**src/rtl/cla_seq_pkg.sv**
```systemverilog
// Shared types and constants for the time-shared CLA add/subtract sequencer.
// Holds the FSM state encoding, the adder slice width and saturation patterns.
package cla_seq_pkg;

   typedef enum logic [1:0] {
      IDLE = 2'd0,
      RUN  = 2'd1,
      DONE = 2'd2
   } seq_state_e;

   localparam int SLICE_WIDTH = 16;
   localparam int SAT_MAXW    = 1024;

   // Most positive (neg=0) or most negative (neg=1) signed value of width w,
   // zero-extended to SAT_MAXW; callers truncate to their own width.
   function automatic logic [SAT_MAXW-1:0] sat_val(input logic neg, input int w);
      logic [SAT_MAXW-1:0] v;
      v = '0;
      for (int i = 0; i < SAT_MAXW; i++) begin
         if (i < w - 1)
            v[i] = ~neg;
         else if (i == w - 1)
            v[i] = neg;
      end
      return v;
   endfunction

endpackage

```
**src/rtl/multilevel_cla.sv**
```systemverilog
// 16-bit two-level carry-lookahead adder: 4-bit groups with group generate/propagate,
// a group-level carry network, then bit carries inside each group. Purely combinational.
module multilevel_cla
   import cla_seq_pkg::*;
(
   input  logic [SLICE_WIDTH-1:0] a,
   input  logic [SLICE_WIDTH-1:0] b,
   input  logic                   cin,
   output logic [SLICE_WIDTH-1:0] sum,
   output logic                   cout
);

   localparam int NG = SLICE_WIDTH / 4;

   logic [SLICE_WIDTH-1:0] g, p, c;
   logic [NG-1:0]          gg, gp;
   logic [NG:0]            gc;

   assign g = a & b;
   assign p = a ^ b;

   always_comb begin
      c  = '0;
      gg = '0;
      gp = '0;
      gc = '0;
      for (int k = 0; k < NG; k++) begin
         gp[k] = &p[k*4 +: 4];
         gg[k] = g[k*4+3] | (p[k*4+3] & g[k*4+2]) | ((&p[k*4+2 +: 2]) & g[k*4+1])
               | ((&p[k*4+1 +: 3]) & g[k*4]);
      end
      gc[0] = cin;
      for (int k = 0; k < NG; k++)
         gc[k+1] = gg[k] | (gp[k] & gc[k]);
      // Bit carries within each group start from the lookahead group carry.
      for (int k = 0; k < NG; k++) begin
         c[k*4] = gc[k];
         for (int j = 0; j < 3; j++)
            c[k*4+j+1] = g[k*4+j] | (p[k*4+j] & c[k*4+j]);
      end
   end

   assign sum  = p ^ c;
   assign cout = gc[NG];

endmodule

```
**src/rtl/cla_add_sequencer.sv**
```systemverilog
// Wide add/subtract that walks one shared 16-bit CLA slice across the operands, LSB first.
// Optional saturation on signed overflow when CLA_SEQ_SAT_EN is defined (adds in_sat port).
module cla_add_sequencer
   import cla_seq_pkg::*;
#(
   parameter int OP_WIDTH = 64
) (
   input  logic                clk,
   input  logic                rst,
   input  logic                in_valid,
   output logic                in_ready,
   input  logic [OP_WIDTH-1:0] in_a,
   input  logic [OP_WIDTH-1:0] in_b,
   input  logic                in_sub,
`ifdef CLA_SEQ_SAT_EN
   input  logic                in_sat,
`endif
   output logic                out_valid,
   input  logic                out_ready,
   output logic [OP_WIDTH-1:0] out_sum,
   output logic                out_cout,
   output logic                out_ovf
);

   localparam int NSLICE = OP_WIDTH / SLICE_WIDTH;
   localparam int IDXW   = (NSLICE > 1) ? $clog2(NSLICE) : 1;
   localparam logic [IDXW-1:0] LAST_IDX = IDXW'(NSLICE - 1);

   seq_state_e state, state_nxt;

   logic [NSLICE-1:0][SLICE_WIDTH-1:0] a_reg, b_reg, sum_reg;
   logic [IDXW-1:0]                    idx;
   logic                               carry;
   logic [SLICE_WIDTH-1:0]             cla_sum;
   logic                               cla_cout;
   logic                               last, a_msb, b_msb, ovf_nxt;
`ifdef CLA_SEQ_SAT_EN
   logic                               sat_reg;
`endif

   multilevel_cla u_cla (
      .a    (a_reg[idx]),
      .b    (b_reg[idx]),
      .cin  (carry),
      .sum  (cla_sum),
      .cout (cla_cout)
   );

   assign last    = (idx == LAST_IDX);
   assign a_msb   = a_reg[NSLICE-1][SLICE_WIDTH-1];
   assign b_msb   = b_reg[NSLICE-1][SLICE_WIDTH-1];
   assign ovf_nxt = (a_msb == b_msb) && (cla_sum[SLICE_WIDTH-1] != a_msb);
   assign out_sum = sum_reg;

   always_ff @(posedge clk) begin
      if (rst)
         state <= IDLE;
      else
         state <= state_nxt;
   end

   always_comb begin
      state_nxt = state;
      in_ready  = 1'b0;
      out_valid = 1'b0;
      case (state)
         IDLE: begin
            in_ready = 1'b1;
            if (in_valid)
               state_nxt = RUN;
         end
         RUN: begin
            if (last)
               state_nxt = DONE;
         end
         DONE: begin
            out_valid = 1'b1;
            if (out_ready)
               state_nxt = IDLE;
         end
         default: state_nxt = IDLE;
      endcase
   end

   // Subtraction is A + ~B + 1: B is inverted at capture and the +1 rides in as carry-in.
   always_ff @(posedge clk) begin
      if (rst) begin
         a_reg    <= '0;
         b_reg    <= '0;
         sum_reg  <= '0;
         idx      <= '0;
         carry    <= 1'b0;
         out_cout <= 1'b0;
         out_ovf  <= 1'b0;
`ifdef CLA_SEQ_SAT_EN
         sat_reg  <= 1'b0;
`endif
      end else begin
         case (state)
            IDLE: begin
               if (in_valid) begin
                  a_reg <= in_a;
                  b_reg <= in_sub ? ~in_b : in_b;
                  carry <= in_sub;
                  idx   <= '0;
`ifdef CLA_SEQ_SAT_EN
                  sat_reg <= in_sat;
`endif
               end
            end
            RUN: begin
               sum_reg[idx] <= cla_sum;
               carry        <= cla_cout;
               idx          <= idx + 1'b1;
               if (last) begin
                  out_cout <= cla_cout;
                  out_ovf  <= ovf_nxt;
`ifdef CLA_SEQ_SAT_EN
                  if (sat_reg && ovf_nxt)
                     sum_reg <= OP_WIDTH'(sat_val(a_msb, OP_WIDTH));
`endif
               end
            end
            default: ;
         endcase
      end
   end

endmodule

```
**config.mk**
```make
export PLATFORM = asap7
export DESIGN_NAME = cla_add_sequencer
export DESIGN_NICKNAME = d
export VERILOG_FILES = /design/src/rtl/cla_seq_pkg.sv /design/src/rtl/multilevel_cla.sv /design/src/rtl/cla_add_sequencer.sv
export SDC_FILE = /design/constraint.sdc
export NUM_CORES = 1
export LEC_CHECK = 0
export ABC_CLOCK_PERIOD_IN_PS = 790
export BUFFER_PORTS_ARGS = -buffer_cell BUFx2_ASAP7_75t_R
export CAP_MARGIN = 20
export CORE_MARGIN = 2
export CORE_UTILIZATION = 50
export CORNER = TC
export CTS_CLUSTER_SIZE = 40
export DETAILED_ROUTE_END_ITERATION = 10
export PLACE_DENSITY = 0.74
export REMOVE_ABC_BUFFERS = 1
export SLEW_MARGIN = 30
export SYNTH_ARGS = -nofsm -noshare
export SYNTH_HDL_FRONTEND = slang
export SYNTH_SLANG_ARGS = --single-unit
```
**constraint.sdc**
```tcl
# times in ps, capacitances in fF
create_clock -name clk -period 790 [get_ports clk]
set_input_delay 118.5 -clock clk [delete_from_list [all_inputs] [get_ports clk]]
set_output_delay 118.5 -clock clk [all_outputs]
set_load 5 [all_outputs]
```
==> metrics.cfg, run 1 <==
[power_and_ir_drop]
p_per_area_nw_per_um2=4520
power_frac_comb_pct=24.4
switching_share_pct=31.6
power_leakage_uw=0.151
p_sw_uw=245
power_frac_seq_pct=43.8
pwr-share-clk_pct=31.7
intPower_uw=530
power.total_uw=775
irDropWorstVdd_uv=1690

[final_layout]
final_cell_area_um2=171
largest_register_ff_count=64
final_cell_mix=OA211x2, BUFx2, DFFHQNx1
syn_to_final_growth_pct=13.3
diodes=0
mostFrequentLayoutCell=OA211x2
drive_above_1_share_pct=48.5
layout.nets=1419
multi_input_area_um2=79.0
nFillCells=1561
ff_latch_area_um2=58.1

[global_routing]
grt_max_degree=125
grt_pass1_vias=9338
grt_usage_pct=8.49
overflow=0
grt_pass1_wl_mm=5.02

[cts]
cts_tree=built
cts_resized=0
ctsHoldBuffers=0
clockRootBuffer=BUFx4
clk_latency_ps=90
cts_setup_buffers=0
path_clk_slew_ps=20
cts.sinks=199
cts_buffer_depth=2
numCtsBuffers=17
h-tree-depth=4

[synth]
synth.avg_cell_area_um2=0.132
synthArstFlopShare_pct=0
ys_seq_area_share_pct=38.4
synth-simple-area-share_pct=14.9
yosysTopAreaCell=DFFHQNx1
synth_comb_area_leader=compound AO/OA/AOI/OAI gates
ys.flop_type=DFFHQNx1
yosys_warnings=1
synth-xor-area-share_pct=7.63
synth_area_um2=151
synthAdderAreaFrac_pct=1.97
yosysUniqueCellTypes=35
synth_seq_cells=199
yosysTopAreaCellShare_pct=38.4
synthCells=1142
synth_area_leaders=DFFHQNx1, OA211x2, NAND2x1
synth_compound_area_share_pct=27.7

[worst_setup_path]
ff2ff_path_depth=14
reg2reg_slack_ps=120
crit_arrival_ps=755
cp.required_ps=875
r2r-end=out_sum[46]
setup.worst_path.start_class=flop
crit_path_end=out_sum[46]
critPathCaptureType=flop
critPathLaunch=idx[0]
cp_max_fo=47
path_class=flop to flop
reg2reg_from=idx[0]

[timing]
fin_ws_ps=120
worst_pin_slew_ps=206
skew_ps=8.13
finalCritPeriodShare_pct=84.8
final-hold-violation-count=0
rsz0062_at_grt=false
post-route-min-period_ps=670
slew_headroom_pct=35.8
fmax_mhz=1490
setup_tns_ps=0
final_max_slew_viol_count=0
setup_violations=0

[outcome]
outcome=complete, no violations

[placed_design]
place_ws_ps=125
dp_hpwl_mm=2.32
place_congestion=0.554
placed_area_um2=162
io_buffers=200

[drt]
wl_m4_um=303
drt_first_pass_iters=4
drt_iter0_markers=346
routed_via_density=7.39
wl_m2_mm=1.28
routed_wl_mm=3.29
ant_nets=0
vias=10444
highest_layer=M5
wl_m3_mm=1.52
routedWlPerCell_um=2.33
drc=0

[die]
dieArea_um2=458
fp.dieW_um=21.4
die_y_um=21.4
initial_core_util_pct=51.3
fp-row-count=63
core_area_um2=295
num_io_pins=201

[worst_hold_path]
min_path_type=input port to flop
worstHoldStart=rst

[flow_run]
cap_violations=0

[stage by stage]
step                std cells  util [%]  hold WS [ps]
finish                   1413      58.1          52.1
global route             1413      58.1          48.5
CTS                      1406      57.4          49.8
detailed placement       1374      55.0          69.5
global placement         1374      55.0          70.1
floorplan                1040         -          77.3
[routing by layer]
| metal | track usage [%] | vias up |
|---|---|---|
| M7 | 0 | - |
| M6 | 0 | 0 |
| M5 | 3.27 | 0 |
| M4 | 3.28 | 138 |
| M3 | 16.2 | 544 |
| M2 | 18.8 | 5663 |
| M1 | - | 4099 |
[how the worst min path moves through the flow]
stage / cells past startpoint / end
after global placement: 3 / out_cout
after floorplan: 2 / state[1]
after detailed placement: 3 / out_cout
final: 2 / idx[1]
after CTS: 2 / idx[1]
after global routing: 2 / idx[1]
[power groups by stage]
stage	Clock [µW]	Sequential, µW	Combinational, µW
after floorplan	0	353	158
after global placement	0	351	184
after detailed placement	0	351	185
after CTS	248	340	186
after global routing	257	340	199
final	246	340	190
[Yosys cell counts (all sizes together) (2+ instances only)]
master / count
AND2: 19
AND3: 4
AND4: 2
AO21: 90
AO211: 13
AO22: 4
AOI21: 4
AOI211: 6
BUF: 102
DFFHQN: 199
FA: 12
INV: 136
MAJ: 4
NAND2: 170
NOR2: 26
OA21: 5
OA211: 232
OAI21: 4
OR2: 19
OR3: 10
OR4: 3
XNOR2: 3
XOR2: 69
[worst max-delay path: stages, from the launching register on]
cell and delay [ps]:
DFFHQNx3 116, BUFx6f 53, AND2x2 37, AO211x2 29
OA211x2 39, OA222x2 32, AO22x1 28, AO31x2 26
AO211x2 29, FAx1 22, INVx1 19, FAx1 46
FAx1 99, OR3x1 42, OA211x2 35
[kinds of logic (layout without fill, tap and decap cells)]
family | count (synthesis) | after routing
adders and majority gates | 16 | 16
buffers and inverters | 238 | 383
xor gates and xnor gates | 72 | 72
DFF | 199 | 199
AOI/OAI and AO/OA | 363 | 363
and+or+nand+nor | 254 | 254
[layout make-up]
cell class                 count  area share [%]
inverter                     136            3.52
timing repair buffer         215            10.3
sequential                   199            33.9
clock inverter                14            1.96
multi-input combinational    705            46.1
clock buffer                  18            2.08
tap                          126            2.14
Power figures use the tool's default switching activity.
==> run 2, diff against run 1 <==
- ABC_CLOCK_PERIOD_IN_PS: 790 -> 680
- clock period: 790 -> 680 ps (I/O delays scaled with it)
==> run 2 against run 1 <==
Effect of this change: wire length up 0.61%; sequential power rose by 16%; fmax rose by 1.6%; clock power up 22%; power increased by 18%; sequential share of layout area rose by 0.12 points; utilization down 0.20 points; cell count rose by 0.14%; setup slack got worse by 100 ps; non-clock buffer count increased by 2.
==> metrics.cfg, run 2 (synthesized netlist as in run 1, its figures left out) <==
[outcome]
outcome=complete, no violations

[flow_run]
cap_violations=0

[worst_setup_path]
setup.worst_path.start_class=flop
reg2reg_from=idx[0]
critPathCaptureType=flop
r2r-end=out_sum[46]
cp_max_fo=64
reg2reg_slack_ps=20
cp.required_ps=759
ff2ff_path_depth=14
crit_arrival_ps=739
path_class=flop to flop

[cts]
cts.sinks=199
h-tree-depth=4
cts_resized=0
ctsHoldBuffers=0
cts_setup_buffers=0
cts_buffer_depth=2
path_clk_slew_ps=21
clockRootBuffer=BUFx4
cts_tree=built
clk_latency_ps=88
numCtsBuffers=17

[global_routing]
grt_pass1_wl_mm=5.06
grt_usage_pct=8.60
overflow=0
grt_pass1_vias=9295
grt_max_degree=99

[timing]
skew_ps=7.49
final_max_slew_viol_count=0
setup_violations=0
finalCritPeriodShare_pct=97.0
worst_pin_slew_ps=194
rsz0062_at_grt=false
fmax_mhz=1520
fin_ws_ps=20.1
post-route-min-period_ps=660
final-hold-violation-count=0
slew_headroom_pct=39.4

[power_and_ir_drop]
irDropWorstVdd_uv=2110
p_per_area_nw_per_um2=5360
power_leakage_uw=0.150

[placed_design]
dp_cells=1381
place_ws_ps=44.4
io_buffers=200
placed_area_um2=163
place_congestion=0.559
dp_hpwl_mm=2.35

[drt]
ant_nets=0
wl_m4_um=308
vias=10271
routed_via_density=7.26
drt_first_pass_iters=4
drc=0
wl_m2_mm=1.27
routed_wl_mm=3.31
drt_iter0_markers=360
wl_m3_mm=1.56
routedWlPerCell_um=2.34

[final_layout]
nFillCells=1567
drive_above_1_share_pct=48.6
syn_to_final_growth_pct=12.9
layout.nets=1421
diodes=0
final_cell_mix=OA211x2, BUFx2, DFFHQNx1
mostFrequentLayoutCell=OA211x2
largest_register_ff_count=64
final_cell_area_um2=171
stdcell_count=1415

[die]
fp-row-count=63
dieArea_um2=458
core_area_um2=295
die_y_um=21.4
num_io_pins=201
initial_core_util_pct=51.3
fp.dieW_um=21.4

[worst_hold_path]
min_delay_path_depth=2
worstHoldStart=rst
min_to=state[0]
min_path_type=input port to flop

-- run 2: where the power goes --
group	internal, µW	switching (µW)	total (µW)
logic	110	112	222
registers	379	15.0	394
clock network	154	146	300
total	643	273	916
-- run 2: metrics by stage --
| step | setup TNS, ps | util (%) | total power (µW) | hold slack, ps |
|---|---|---|---|---|
| final | 0 | 57.9 | 916 | 39.6 |
| after global routing | 0 | 57.9 | 941 | 32.0 |
| after CTS | 0 | 57.7 | 919 | 35.5 |
| after detailed placement | 0 | 55.3 | 628 | 71.0 |
| after global placement | 0 | 55.3 | 627 | 69.8 |
| after floorplan | -41851 | - | 593 | 77.3 |
-- run 2: routing by layer --
metal	vias up	track usage, %	part of all wire, %
M1	4103	-	-
M2	5477	19.0	38
M3	555	16.7	47
M4	134	3.13	9.3
M5	2	3.25	5.3
M6	0	0	0
M7	-	0	0
-- run 2: worst max path at each step --
| stage | to | from | cells past startpoint |
|---|---|---|---|
| floorplan | out_sum[46] | idx[0] | 13 |
| global placement | out_sum[46] | idx[0] | 14 |
| detailed placement | out_sum[46] | idx[0] | 14 |
| CTS | out_sum[46] | idx[0] | 14 |
| global route | out_sum[46] | idx[0] | 14 |
| finish | out_sum[46] | idx[0] | 14 |
-- run 2: worst max-delay path: stages (launching register included) --
cell and delay [ps]:
DFFHQNx3 95, BUFx10 44, AND2x2 44, AO211x2 29
OA211x2 39, OA222x2 32, AO22x1 27, AO31x2 26
AO211x2 29, FAx1 22, INVx1 18, FAx1 48
FAx1 90, OR3x1 41, OA211x2 36
-- run 2: final cells by class --
type,instances,area (µm²),share of cell area [%]
Timing Repair Buffer,217,16.9,9.92
Clock inverter,11,2.55,1.49
Clock buffer,21,4.56,2.67
Tap cell,126,3.67,2.15
Multi-Input combinational cell,705,79.0,46.2
Sequential cell,199,58.1,34.0
Inverter,136,6.04,3.53
==> run 3, diff against run 2 <==
- GPL_TIMING_DRIVEN: unset -> 0
- MAX_ROUTING_LAYER: unset -> M5
==> run 3 against run 2 <==
Effect of this change: setup slack gained 6.6 ps; largest power group unchanged; cell area is 3.0% higher; first-iteration DRC count decreased by 23%; utilization rose by 1.8 points.
==> metrics.cfg, run 3 (synthesized netlist as in run 1, its figures left out) <==
[outcome]
outcome=complete, no violations

[cts]
clockRootBuffer=BUFx4
cts.sinks=199
h-tree-depth=4
clk_latency_ps=88
cts_tree=built
numCtsBuffers=17
path_clk_slew_ps=19
cts_buffer_depth=2
ctsHoldBuffers=0

[worst_setup_path]
crit_arrival_ps=726
critPathCaptureType=flop
path_class=flop to flop
cp_max_fo=30
cp.required_ps=753
setup.worst_path.start_class=flop

[timing]
setup_violations=0
worst_pin_slew_ps=191
finalCritPeriodShare_pct=96.1
hold-worst-slack_ps=37.3
fmax_mhz=1530
post-route-min-period_ps=653
rsz0062_at_grt=false
skew_ps=7.49
final-hold-violation-count=0
slew_headroom_pct=40.3
final_max_slew_viol_count=0

[final_layout]
syn_to_final_growth_pct=16.3
layout.nets=1442
diodes=0
mostFrequentLayoutCell=OA211x2
nFillCells=1478
drive_above_1_share_pct=49.4
final_cell_mix=OA211x2, BUFx2, DFFHQNx1
largest_register_ff_count=64
finish.utilization_pct=59.7

[drt]
routed_via_density=7.21
vias=10352
drt_first_pass_iters=4
ant_nets=0
routed_wl_mm=3.29
drc=0
drt_iter0_markers=278
routedWlPerCell_um=2.29

[power_and_ir_drop]
p_per_area_nw_per_um2=5190
power_leakage_uw=0.160
irDropWorstVdd_uv=2160

[placed_design]
place_congestion=0.585
dp_hpwl_mm=2.45
io_buffers=200

[worst_hold_path]
min_path_type=input port to flop

[die]
num_io_pins=201
initial_core_util_pct=51.3
core_area_um2=295
fp.dieW_um=21.4
dieArea_um2=458
fp-row-count=63
die_y_um=21.4

[global_routing]
grt_usage_pct=11.3
busiest_layer=M2
grt_pass1_wl_mm=5.07
grt_max_degree=66
use_m2_pct=18.8
overflow=0
use_m4_pct=3.38
grt_use_m3_pct=16.6
grt_pass1_vias=9617

[flow_run]
cap_violations=0

## run 3: cell count changes in the layout (fill, tap and decap cells not counted), sizes merged
cell,change
INV,+1
BUF,+20
## run 3: worst paths after layout
check	start	endpoint	slack, ps	cells past startpoint
setup reg to reg	idx[0]	out_ovf	27	18
setup / recovery	idx[0]	out_ovf	27	18
hold reg to reg	out_cout	out_cout	72	3
hold / removal	rst	idx[1]	37	2
## run 3: worst max-delay path, cell delays in order, from the launching register on
cell      delay (ps)
DFFHQNx3         101
BUFx16f           40
BUFx12f           32
AND2x2            24
AO211x2           27
OA211x2           42
OA222x2           32
AO22x1            28
AO31x2            26
AO211x2           30
FAx1              23
INVx1             18
FAx1              47
FAx1              33
INVx1             23
OR3x1             23
AND3x1            25
AO22x1            21
OA21x2            21
## run 3: layout make-up
| cell class | instances | area [µm²] | area share, % |
|---|---|---|---|
| Tap cell | 126 | 3.67 | 2.09 |
| Multi-Input combinational cell | 705 | 79.0 | 44.9 |
| Inverter | 136 | 6.08 | 3.45 |
| Timing Repair Buffer | 238 | 22.4 | 12.7 |
| Clock inverter | 12 | 2.65 | 1.51 |
| Sequential cell | 199 | 58.1 | 33.0 |
| Clock buffer | 20 | 4.21 | 2.39 |
## run 3: metal layers
layer | wire length, µm | share of wire [%] | vias up
M1 | - | - | 4145
M2 | 1250 | 38 | 5540
M3 | 1490 | 45 | 533
M4 | 339 | 10 | 134
M5 | 211 | 6.4 | 0
M6 | 0 | 0 | 0
M7 | 0 | 0 | -
## run 3: where the power goes
part / total (µW) / internal, µW / switching (µW) / leakage (µW)
Sequential: 394 / 379 / 14.7 / 0.0448
Combinational: 230 / 117 / 113 / 0.107
Clock: 290 / 143 / 147 / 0.00822
Total: 914 / 639 / 275 / 0.160
## run 3: what timing repair did
action / in CTS / in global routing
gates resized for setup: 2 / 0
setup buffers: 1 / 1
pin swaps: 1 / 0
endpoints found under the setup margin: 5 / 4
## run 3: per-stage QoR
stage | std cells | setup slack (ps) | TNS [ps] | instance area, µm² | power (µW)
finish | 1436 | 26.6 | 0 | 176 | 914
global route | 1436 | 6.56 | 0 | 176 | 939
CTS | 1433 | 6.09 | 0 | 175 | 918
detailed placement | 1400 | -39.4 | -158 | 168 | 636
global placement | 1366 | -493 | -80653 | 161 | 644
floorplan | 1040 | -289 | -41851 | 143 | 593
